==> config.mk <==
export PLATFORM = ihp-sg13g2
export DESIGN_NAME = sss_demapper_flat
export DESIGN_NICKNAME = d
export VERILOG_FILES = /design/src/rtl/sss_demapper_if.sv /design/src/rtl/sss_demapper.sv /design/src/flat_wrapper.sv
export SDC_FILE = /design/constraint.sdc
export NUM_CORES = 1
export LEC_CHECK = 0
export BUFFER_PORTS_ARGS = -buffer_cell sg13g2_buf_2
export CORE_MARGIN = 25
export CORE_UTILIZATION = 45
export CTS_BUF_LIST = sg13g2_buf_16
export DETAILED_ROUTE_END_ITERATION = 10
export MAX_ROUTING_LAYER = Metal4
export PLACE_DENSITY = 0.71
export SYNTH_ARGS = -nofsm -noshare
export SYNTH_HDL_FRONTEND = slang
export SYNTH_SLANG_ARGS = --single-unit
==> constraint.sdc <==
create_clock -name clk_i -period 3.3 [get_ports clk_i]
set_clock_uncertainty 0.05 [all_clocks]
set_input_delay 0.495 -clock clk_i [delete_from_list [all_inputs] [get_ports clk_i]]
set_output_delay 0.495 -clock clk_i [all_outputs]
set_load 0.1 [all_outputs]
==> src/rtl/sss_demapper_if.sv <==
// Stream bundle for the SSS demapper: FFT bins in, hard-decision bit vector out.
interface sss_demapper_if #(
    parameter int IN_DW   = 32,
    parameter int SSS_LEN = 127
);
    logic [IN_DW-1:0]   s_axis_in_tdata;
    logic               s_axis_in_tvalid;
    logic [SSS_LEN-1:0] m_axis_out_tdata;
    logic               m_axis_out_tvalid;
    logic               m_axis_out_tready;

    modport master (
        output s_axis_in_tdata,
        output s_axis_in_tvalid,
        output m_axis_out_tready,
        input  m_axis_out_tdata,
        input  m_axis_out_tvalid
    );

    modport slave (
        input  s_axis_in_tdata,
        input  s_axis_in_tvalid,
        input  m_axis_out_tready,
        output m_axis_out_tdata,
        output m_axis_out_tvalid
    );
endinterface

==> src/rtl/sss_demapper.sv <==
// Captures SSS_LEN FFT bins starting at SSS_START_BIN, slices the sign of the real
// part into a bit vector and accumulates |re|; result held until downstream accepts.
module sss_demapper #(
    parameter int IN_DW         = 32,
    parameter int SSS_LEN       = 127,
    parameter int SSS_START_BIN = 64,
    localparam int EN_DW        = IN_DW/2 + 7
) (
    input  logic              clk_i,
    input  logic              reset_ni,
    sss_demapper_if.slave     axis,
    input  logic              SSS_valid_i,
    input  logic              SSS_start_i,
    output logic [EN_DW-1:0]  energy_o,
    output logic              sss_overflow_o
);
    localparam int HW    = IN_DW / 2;
    localparam int CNT_W = (SSS_START_BIN > 0) ? $clog2(SSS_START_BIN + 1) : 1;
    localparam int IDX_W = (SSS_LEN > 1) ? $clog2(SSS_LEN) : 1;

    localparam logic [1:0] S_IDLE    = 2'd0;
    localparam logic [1:0] S_SKIP    = 2'd1;
    localparam logic [1:0] S_CAPTURE = 2'd2;
    localparam logic [1:0] S_HOLD    = 2'd3;

    // Magnitude of a signed real part; the most negative code clamps to max positive.
    function automatic logic [HW-2:0] abs_sat(input logic signed [HW-1:0] v);
        logic signed [HW-1:0] n;
        if (!v[HW-1]) return v[HW-2:0];
        if (v == {1'b1, {(HW-1){1'b0}}}) return '1;
        n = -v;
        return n[HW-2:0];
    endfunction

    logic [1:0]         state_q, state_d;
    logic [CNT_W-1:0]   cnt_q, cnt_d;
    logic [IDX_W-1:0]   idx_q, idx_d;
    logic [SSS_LEN-1:0] bits_q, bits_d;
    logic [EN_DW-1:0]   energy_q, energy_d;
    logic               tvalid_q, tvalid_d;
    logic               ovf_q, ovf_d;

    logic                 accept, xfer, restart, capture;
    logic signed [HW-1:0] re;
    logic [IDX_W-1:0]     cap_idx;

    always_comb begin
        state_d  = state_q;
        cnt_d    = cnt_q;
        idx_d    = idx_q;
        bits_d   = bits_q;
        energy_d = energy_q;
        tvalid_d = tvalid_q;
        ovf_d    = ovf_q;
        capture  = 1'b0;

        accept  = axis.s_axis_in_tvalid & SSS_valid_i;
        xfer    = tvalid_q & axis.m_axis_out_tready;
        re      = axis.s_axis_in_tdata[HW-1:0];
        restart = SSS_start_i && ((state_q != S_HOLD) || xfer);

        if (state_q == S_HOLD && xfer) begin
            state_d  = S_IDLE;
            tvalid_d = 1'b0;
        end
        if (state_q == S_HOLD && SSS_start_i && !xfer) ovf_d = 1'b1;

        if (restart) begin
            state_d  = S_SKIP;
            cnt_d    = '0;
            idx_d    = '0;
            bits_d   = '0;
            energy_d = '0;
        end

        // A beat arriving with the start pulse is evaluated against the restarted state.
        cap_idx = idx_d;
        if (accept) begin
            if (state_d == S_SKIP) begin
                if (cnt_d == CNT_W'(SSS_START_BIN)) begin
                    capture = 1'b1;
                    cap_idx = '0;
                end else begin
                    cnt_d = cnt_d + 1'b1;
                end
            end else if (state_d == S_CAPTURE) begin
                capture = 1'b1;
            end
        end

        if (capture) begin
            bits_d[cap_idx] = re[HW-1];
            energy_d        = energy_d + EN_DW'(abs_sat(re));
            idx_d           = cap_idx + 1'b1;
            if (cap_idx == IDX_W'(SSS_LEN - 1)) begin
                state_d  = S_HOLD;
                tvalid_d = 1'b1;
            end else begin
                state_d  = S_CAPTURE;
            end
        end
    end

    always_ff @(posedge clk_i or negedge reset_ni) begin
        if (!reset_ni) begin
            state_q  <= S_IDLE;
            cnt_q    <= '0;
            idx_q    <= '0;
            bits_q   <= '0;
            energy_q <= '0;
            tvalid_q <= 1'b0;
            ovf_q    <= 1'b0;
        end else begin
            state_q  <= state_d;
            cnt_q    <= cnt_d;
            idx_q    <= idx_d;
            bits_q   <= bits_d;
            energy_q <= energy_d;
            tvalid_q <= tvalid_d;
            ovf_q    <= ovf_d;
        end
    end

    assign axis.m_axis_out_tdata  = bits_q;
    assign axis.m_axis_out_tvalid = tvalid_q;
    assign energy_o               = energy_q;
    assign sss_overflow_o         = ovf_q;
endmodule

==> src/flat_wrapper.sv <==
// flat-port wrapper written by rule: the top's interface ports become plain ports
module sss_demapper_flat 
#(
    parameter int IN_DW         = 32,
    parameter int SSS_LEN       = 127,
    parameter int SSS_START_BIN = 64,
    localparam int EN_DW        = IN_DW/2 + 7
)
  (clk_i, reset_ni, SSS_valid_i, SSS_start_i, energy_o, sss_overflow_o, axis_s_axis_in_tdata, axis_s_axis_in_tvalid, axis_m_axis_out_tready, axis_m_axis_out_tdata, axis_m_axis_out_tvalid);
  sss_demapper_if #(.IN_DW(IN_DW), .SSS_LEN(SSS_LEN)) axis_i ();
  input  logic clk_i;
  input  logic reset_ni;
  input  logic SSS_valid_i;
  input  logic SSS_start_i;
  output logic [EN_DW-1:0] energy_o;
  output logic sss_overflow_o;
  input wire logic [$bits(axis_i.s_axis_in_tdata)-1:0] axis_s_axis_in_tdata;
  input wire logic [$bits(axis_i.s_axis_in_tvalid)-1:0] axis_s_axis_in_tvalid;
  input wire logic [$bits(axis_i.m_axis_out_tready)-1:0] axis_m_axis_out_tready;
  output wire logic [$bits(axis_i.m_axis_out_tdata)-1:0] axis_m_axis_out_tdata;
  output wire logic [$bits(axis_i.m_axis_out_tvalid)-1:0] axis_m_axis_out_tvalid;
  assign axis_i.s_axis_in_tdata = axis_s_axis_in_tdata;
  assign axis_i.s_axis_in_tvalid = axis_s_axis_in_tvalid;
  assign axis_i.m_axis_out_tready = axis_m_axis_out_tready;
  assign axis_m_axis_out_tdata = axis_i.m_axis_out_tdata;
  assign axis_m_axis_out_tvalid = axis_i.m_axis_out_tvalid;
  sss_demapper #(.IN_DW(IN_DW), .SSS_LEN(SSS_LEN), .SSS_START_BIN(SSS_START_BIN)) u_core (.clk_i(clk_i), .reset_ni(reset_ni), .axis(axis_i), .SSS_valid_i(SSS_valid_i), .SSS_start_i(SSS_start_i), .energy_o(energy_o), .sss_overflow_o(sss_overflow_o));
endmodule
# After elaboration in Yosys (flattened, before gate mapping)
# Cells that the tools add are included.
word_totals:
  register_bits: 168
  latchBits: 0
  mem_bits_rw: 0
  mem_bits_ro: 0
  input_bits: 38
  out_inout_bits: 152
  elab_cells: 66
  memories: 0
op_classes:
  addsub: 4
  n_mul: 0
  n_div: 0
  order_cmp: 2
  n_eq_ne: 7
  n_shift: 0
  mux: 37
  bitwise: 2
  reduce_logical: 7
op_table:
  columns: ["op", "n"]
  rows:
  - ["127-bit two-way mux", 2]
  - ["127-bit bitwise mux", 1]
  - ["15-bit two-way mux", 5]
  - ["7-bit two-way mux", 9]
  - ["23-bit two-way mux", 2]
  - ["23-bit by 15-bit adder with 23-bit output", 1]
  - ["16-bit == test (second input constant)", 1]
  - ["15-bit negator", 1]
  - ["7-bit by 1-bit adder with 7-bit output (second input constant)", 2]
  - ["7-bit == test (second input constant)", 2]
  - ["1-bit two-way mux", 14]
  - ["7-bit by 8-bit < comparator with 1-bit output (second input constant)", 1]
  - ["1-bit demux with 7-bit select", 1]
  - ["7-bit by 1-bit greater-or-equal comparator with 1-bit output (second input constant)", 1]
  - ["2-bit two-way mux", 3]
  - ["1-bit logical AND", 5]
  - ["2-bit == test (second input constant)", 2]
  - ["1-bit bitwise AND", 2]
  - ["2-bit by 1-bit == test with 1-bit output (second input constant)", 1]
  - ["2-bit inequality test (second input constant)", 1]
  - ["1-bit zero test", 1]
  - ["1-bit logical OR", 1]

# Longest topological paths before layout
# Gate-level depths: netlist (run 1).
depth:
  word_depth: 16
  ltp_mapped: 16
  ltp_nobuf: 12

# Least setup slack after synthesis (run 1)
# Ideal clock, no wire load.
synth_path:
  path_type: "input port to flip-flop"
  from: "input axis_s_axis_in_tdata[1]"
  to: "register u_core.energy_q[20], in the netlist u_core.energy_o[20]"
  setup_time_ns: 0.126
  arrival_ns: 2.392
  t_required_ns: 3.124
  slack_ns: 0.732
  stages: 16
  n_path_buf: 4
  cell_sequence: "buf_8 > nor4_2 > and4_1 > buf_8 > a22oi_1 > buf_4 > o21ai_1 > a21oi_1 > or3_1 > o21ai_1 > a21oi_2 > a221oi_1 > o21ai_1 > buf_4 > or3_1 > a21oi_1"
synth_via:
  elab_chain_len: 9
  elab_cells_between_ends: 12
  classes_between: "2 x add/sub; 1 x eq/ne; 9 x mux"
synth_rtl:
  columns: ["item", "line_no", "text"]
  rows:
  - ["from (decl)", "flat_wrapper.sv:17", "input wire logic [$bits(axis_i.s_axis_in_tdata)-1:0] axis_s_axis_in_tdata;"]
  - ["parallel branches: the longest is 5 deep, another holds 15-bit negator", null, null]
  - ["15-bit two-way mux (*)", "sss_demapper.sv:30", "if (v == {1'b1, {(HW-1){1'b0}}}) return '1;"]
  - ["15-bit two-way mux (*)", "sss_demapper.sv:91", "if (capture) begin"]
  - ["23-bit by 15-bit adder with 23-bit output (*)", "sss_demapper.sv:93", "energy_d = energy_d + EN_DW'(abs_sat(re));"]
  - ["23-bit two-way mux (*)", "sss_demapper.sv:91", null]
  - ["net u_core.energy_d[20]", "sss_demapper.sv:39", "logic [EN_DW-1:0] energy_q, energy_d;"]
  - ["to (signal assigned)", "sss_demapper.sv:118", "energy_q <= energy_d;"]
  - ["to (decl)", "sss_demapper.sv:39", null]
# Mark *: on every way through the listed nets, which the timed path passes. The select of a mux whose other input is x is not followed.
# A chain may end at the register's enable or synchronous reset.

# Worst setup path in the final report (run 1)
layout_path:
  from: "input axis_s_axis_in_tdata[10]"
  to: "register u_core.energy_q[20], in the netlist u_core.energy_o[20]"
# The elaborated chain is that of the path after synthesis.

==> results.md, run 1 <==
* Hpwl dp at ~35000 um
* Fin. Hold Viols at 0
* Crit-path max cell delay at 0.33 ns
* Slowest cell on the critical path: and4_1
* Antenna diode count at 0
* Post-Syn Area at around 0.018 mm^2
* ANT nets after route at 0
* R2R Path Start: u_core.axis.m_axis_out_tvalid$_DFF_PN0_
* Routed wire length at 45390 um
* Fin crit period at 2.832 ns
* Worst Path Arrival at 2.92 ns
* Metal4 Usage GRT at 0.001792
* Num CTS Buffers at between 40 and 50
* Clock latency on the worst-skew pair at roughly 0.3 ns
* Mapped Nets at about 1.3k
* Nets at 1562
* End point of the critical path: u_core.energy_o[20]$_DFF_PN0_
* Yosys cell types at 33
* Die Area at 0.06325 mm^2
* Reg2Reg Setup Slack at 0.74 ns
* Setup_tns at 0 ns
* Postcts setup bufs at 0
* Initial Util at 0.4632
* Final setup violating endpoints at 0
* Period utilization at 0.8583
* Core Region at 0.03944 mm^2
* Largest net degree at the start of global routing at 17
* DR iter-0 viols at 860
* Share of post-route cells with drive strength above 1 at 0.1529
* Die width at 251.5 um
* DR pass1 iterations at 5
* Dpl ws at 0.2536 ns
* Vias in the first global route at 9771
* Fillers at 2124
* First-pass GRT wire length at 68940 um
* Worst Setup SP: axis_s_axis_in_tdata[10]
* CTS max path bufs at 3
* Critical path endpoint category: flip-flop
* Post-synthesis sequential area ratio at 0.4505
* Most used cell, CP: o21ai_1
* Max-slew violation count at 0
* CP Buf/Inv Count at 1
* Crit path max fanout at 8
* R2R depth at 12
* Htree depth at 5
* Synthesis warning total at 1
* CTS clk-pin slew, worst paths at around 0.020 ns
* Via count at ~10k
* CTS Root Cell: buf_16
* # IOs at 190
* Crit Path Category: input port to flip-flop
* Share of the core filled with cells at 0.5645
* Max VDD drop at a little under 8 mV
* Most used DFF post-synth: dfrbpq_1
* Post-route setup slack at 0.4676 ns
* PortBufs at about 170
* TAP cells at 0
* Area Overhead vs Synth at 21.85%
* CTS tree: done
* Clock tree sinks at 168
* Rows at between 50 and 60
* Avg WL per Cell at just under 30 um
* Max-fanout violation count at 1
* Pwr per Cell Area at 270.4 mW/mm^2
* Crit-path cells: buf_2 -> nor3_1 -> and4_1 -> a22oi_1 -> o21ai_1 -> a21oi_1 -> or3_1 -> o21ai_1 -> a21oi_2 -> a221oi_1 -> o21ai_1 -> or3_1 -> a21oi_1
* Final GP Congestion at 0.6644
* Metal2 GRT Util at 0.2253
* Reg-to-reg endpoint: u_core.energy_o[22]$_DFF_PN0_
* Grt Metal3 use at 0.1495
* Cell depth of the worst setup path at 13
* Fin Hold WS at 0.2347 ns
* CP startpoint kind: input port
* Leakage at 1222 nW
* Via density at 6.650
* Hold path depth at 2
* Cells after Synth at 1267
* RSZ-0062 raised after global routing: no
* Max_slew headroom at 0.7538
* DRC errors left at 0
* Initial antenna violation count at 0
* CTS Hold Bufs at 0
* CP required at 3.39 ns
* Delay-heaviest family, CP: compound AO/OA/AOI/OAI gates
* Failing checks: max-fanout violations
* Total congestion overflow at 0
* GR peak layer: Metal2
* Worst slew pin tran at 0.6172 ns
* Number of synthesized register bits at 168
* Fmax at 0.3531 GHz
* Synth Area per Inst at 14.42 um^2
* Type of the most critical hold path: flip-flop to flip-flop
* Max cap viols at 0
* PostCTS Resize Cnt at 0
* Outcome: complete, but fails checks
* Total GRT Usage at 0.1275
* Chip height at 251.5 um
## cells in the final DEF (no fill, tap or decap), types with 32 or more instances in the layout
cell      instances
inv_1            47
xnor2_1          36
nand3_1         159
nand2_1         183
buf_1           138
dfrbpq_1        168
o21ai_1         191
a21oi_1          40
buf_2           176
nand2b_1         36
nor2_1           85
nor3_1           32
buf_16           49
## worst min-delay path by stage
stage               slack (ns)                                    endpoint                                       start
finish                    0.23  u_core.axis.m_axis_out_tdata[57]$_DFF_PN0_  u_core.axis.m_axis_out_tdata[57]$_DFF_PN0_
global route              0.25  u_core.axis.m_axis_out_tdata[72]$_DFF_PN0_  u_core.axis.m_axis_out_tdata[72]$_DFF_PN0_
CTS                       0.24  u_core.axis.m_axis_out_tdata[22]$_DFF_PN0_  u_core.axis.m_axis_out_tdata[22]$_DFF_PN0_
detailed placement        0.23  u_core.axis.m_axis_out_tdata[22]$_DFF_PN0_  u_core.axis.m_axis_out_tdata[22]$_DFF_PN0_
global placement          0.23  u_core.axis.m_axis_out_tdata[78]$_DFF_PN0_  u_core.axis.m_axis_out_tdata[78]$_DFF_PN0_
floorplan                 0.26                   u_core.cnt_q[6]$_DFF_PN0_                   u_core.cnt_q[6]$_DFF_PN0_
## routing by layer
metal	up-vias	routed length [um]
Metal1	5068	-
Metal2	4794	22650
Metal3	313	21030
Metal4	0	1712
Metal5	-	0
## final cells by class
type / instances / area (um^2) / share of cell area
Multi-Input combinational cell: 952 / 8954 / 0.4022
Sequential cell: 168 / 8230 / 0.3697
Clock buffer: 49 / 2223 / 0.09985
Inverter: 39 / 212.3 / 0.009536
Timing Repair Buffer: 314 / 2598 / 0.1167
Clock inverter: 8 / 43.55 / 0.001956
## power breakdown
part,switching [mW],internal (mW)
combinational,0.195,0.0786
sequential,0.00524,2.77
clock,0.817,2.16
## Yosys cell counts, drive strengths merged, types with 7 or more instances
cell type  number  share of area
a22oi          21          0.012
or2            10         0.0050
o21ai         191          0.095
mux2            8         0.0079
buf           108          0.048
inv            39          0.012
nand4          22          0.013
nand3         159          0.079
and2           18         0.0089
xor2           12         0.0095
nand2         184          0.073
a21o           16          0.011
a221oi         22          0.017
nor3           35          0.019
nor2b          10         0.0050
or4             7         0.0056
nor2           85          0.034
dfrbpq        168           0.45
nor4           19          0.013
a21oi          42          0.021
nand2b         36          0.018
xnor2          36          0.029
## state kept, by name, indices dropped and copies added, names as in the netlist
signal	count
u_core.axis.m_axis_out_tdata	127
u_core.axis.m_axis_out_tvalid	1
u_core.cnt_q	7
u_core.energy_o	23
u_core.idx_q	7
u_core.sss_overflow_o	1
u_core.state_q	2
## kinds of logic after synthesis
| group | Yosys count | share of synthesized area |
|---|---|---|
| AO/OA/AOI/OAI | 292 | 0.1574 |
| XOR/XNOR | 48 | 0.03814 |
| buffers and inverters | 147 | 0.05939 |
| flip-flops | 168 | 0.4505 |
| multiplexers | 8 | 0.007946 |
| AND/OR/NAND/NOR | 604 | 0.2866 |
## metrics by stage
step                      power, mW  area [um^2]  cells
final                         6.018        22260   1530
after floorplan               2.964        18270   1267
after global routing          6.149        22260   1530
after detailed placement      3.060        19990   1473
after CTS                     6.021        22260   1530
after global placement        3.055        19990   1473
## tightest hold or removal path, delay by kind of cell, from the launching register on
kind               cells  cell delay [ns]
AOI/OAI and AO/OA      1             0.04
DFF                    1             0.17
and+or+nand+nor        1             0.04
(Power assumes the default switching activity.)
==> run 2, diff against run 1 <==
- CORE_ASPECT_RATIO: unset -> 1.25
==> results.md, run 2 (same netlist as run 1, synthesis figures left out) <==
* Post-route setup slack at 0.4184 ns
* RSZ-0062 raised after global routing: no
* Max VDD drop at 4.616 mV
* Via density at 6.710
* Via count at 10.33k
* Setup_tns at 0 ns
* Number of non-filler instances in the completed layout at around 1.5k
* Num CTS Buffers at 49
* Highest routed metal layer: Metal4
* Fillers at 2199
* Htree depth at 5
* Cells after DPL at 1482
* Outcome: complete, but fails checks
* Final setup violating endpoints at 0
* CTS max path bufs at 3
* Initial antenna violation count at 0
* DR iter-0 viols at slightly below 700
* Max cap viols at 0
* Max FFs per register at 127
* Share of post-route cells with drive strength above 1 at 0.1520
* DR pass1 iterations at 5
* Period utilization at 0.8732
* Clock latency on the worst-skew pair at 0.28 ns
* Total congestion overflow at 0
* Area Overhead vs Synth at 22.21%
* Core Region at 0.04004 mm^2
* Final Cell Area at roughly 0.022 mm^2
* # IOs at 190
* Fin. Hold Viols at 0
* Fin crit period at 2.882 ns
* Critical path endpoint category: flip-flop
* CP startpoint kind: input port
* Nets at 1571
* Initial Util at 0.4563
* Rows at 59
* Largest net degree at the start of global routing at 17
* Crit path max fanout at 8
* Hpwl dp at 35310 um
* Avg WL per Cell at a little under 30 um
* Postcts setup bufs at 0
* Chip height at 275.3 um
* ANT nets after route at 0
* Antenna diode count at 0
* Max-fanout violation count at 1
* TAP cells at 0
* Type of the most critical hold path: flip-flop to flip-flop
* CP required at 3.41 ns
* Metal2 WL at ~23000 um
* Most common cell after layout, fill and taps aside: o21ai_1
* First-pass GRT wire length at 69870 um
* Max_slew headroom at 0.7617
* Total GRT Usage at 0.1290
* Fin Hold WS at between 0.2 and 0.25 ns
* WL Metal3 at roughly 20000 um
* Crit Path Category: input port to flip-flop
* Max-slew violation count at 0
* PnR Total Power at 6.016 mW
* Failing checks: max-fanout violations
* PostCTS Resize Cnt at 0
* Die width at 230.2 um
* Most frequent cells in the layout: o21ai_1 (191), nand2_1 (183), buf_2 (176)
* Final GP Congestion at 0.6679
* CTS clk-pin slew, worst paths at around 0.020 ns
* Fmax at roughly 0.35 GHz
* CTS Root Cell: buf_16
* Share of the core filled with cells at 0.5576
* CTS tree: done
* Cell Area, Placed at around 0.02 mm^2
* Routed wire length at 45720 um
* Vias in the first global route at 9824
* Leakage at about 1200 nW
* DRC errors left at 0
* Worst slew pin tran at between 0.5 and 0.6 ns
* Clock tree sinks at 168
* CTS Hold Bufs at 0
* Worst Path Arrival at 2.99 ns
* Metal4 wire length at 2133 um
* PortBufs at 173
* Die Area at 0.06337 mm^2
* Dpl ws at 0.1746 ns
* Pwr per Cell Area at 269.5 mW/mm^2
run 2: cell count changes in the layout (fill, tap and decap cells not counted), sizes merged:
cell | previous run | this run
buf | 363 | 372
run 2: final cells by class:
type                    instances  area [um^2]  area share
inverters                      39        212.3    0.009508
repair buffers                323         2664      0.1193
clock inverters                 8        43.55    0.001950
flip-flops and latches        168         8230      0.3686
clock buffers                  49         2223     0.09955
multi-input cells             952         8954      0.4011
run 2: critical path, cell delays in order:
cell and delay [ns]:
buf_2 0.08, nor4_2 0.23, buf_1 0.21, buf_1 0.19, and2_1 0.14, nand3_1 0.11, nand3_1 0.09, a21oi_1 0.07
or3_1 0.19, o21ai_1 0.28, a21oi_2 0.19, a221oi_1 0.23, o21ai_1 0.22, or3_1 0.19, a21oi_1 0.07
run 2: path summary, 6_finish.rpt:
path                                                       startpoint                                    endpoint  slack [ns]  depth (start not counted)
setup / recovery                              axis_s_axis_in_tdata[1]               u_core.energy_o[20]$_DFF_PN0_        0.42                         15
hold / removal             u_core.axis.m_axis_out_tdata[49]$_DFF_PN0_  u_core.axis.m_axis_out_tdata[49]$_DFF_PN0_        0.23                          2
setup reg to reg                         u_core.energy_o[1]$_DFF_PN0_               u_core.energy_o[20]$_DFF_PN0_        0.79                         12
hold reg to reg            u_core.axis.m_axis_out_tdata[49]$_DFF_PN0_  u_core.axis.m_axis_out_tdata[49]$_DFF_PN0_        0.23                          2
max in group asynchronous                                    reset_ni  u_core.axis.m_axis_out_tdata[12]$_DFF_PN0_        1.87                          5
min in group asynchronous                                    reset_ni  u_core.axis.m_axis_out_tdata[29]$_DFF_PN0_        0.40                          1
run 2: layer usage:
layer | GRT usage | up-vias
Metal1 | - | 5088
Metal3 | 0.1427 | 329
Metal2 | 0.2372 | 4909
Metal4 | 0.003799 | 0
Metal5 | - | -
run 2: report_power, final:
part | total (mW) | switching (mW) | internal (mW)
clock | 2.97 | 0.811 | 2.16
sequential | 2.77 | 0.00525 | 2.77
combinational | 0.277 | 0.197 | 0.0800
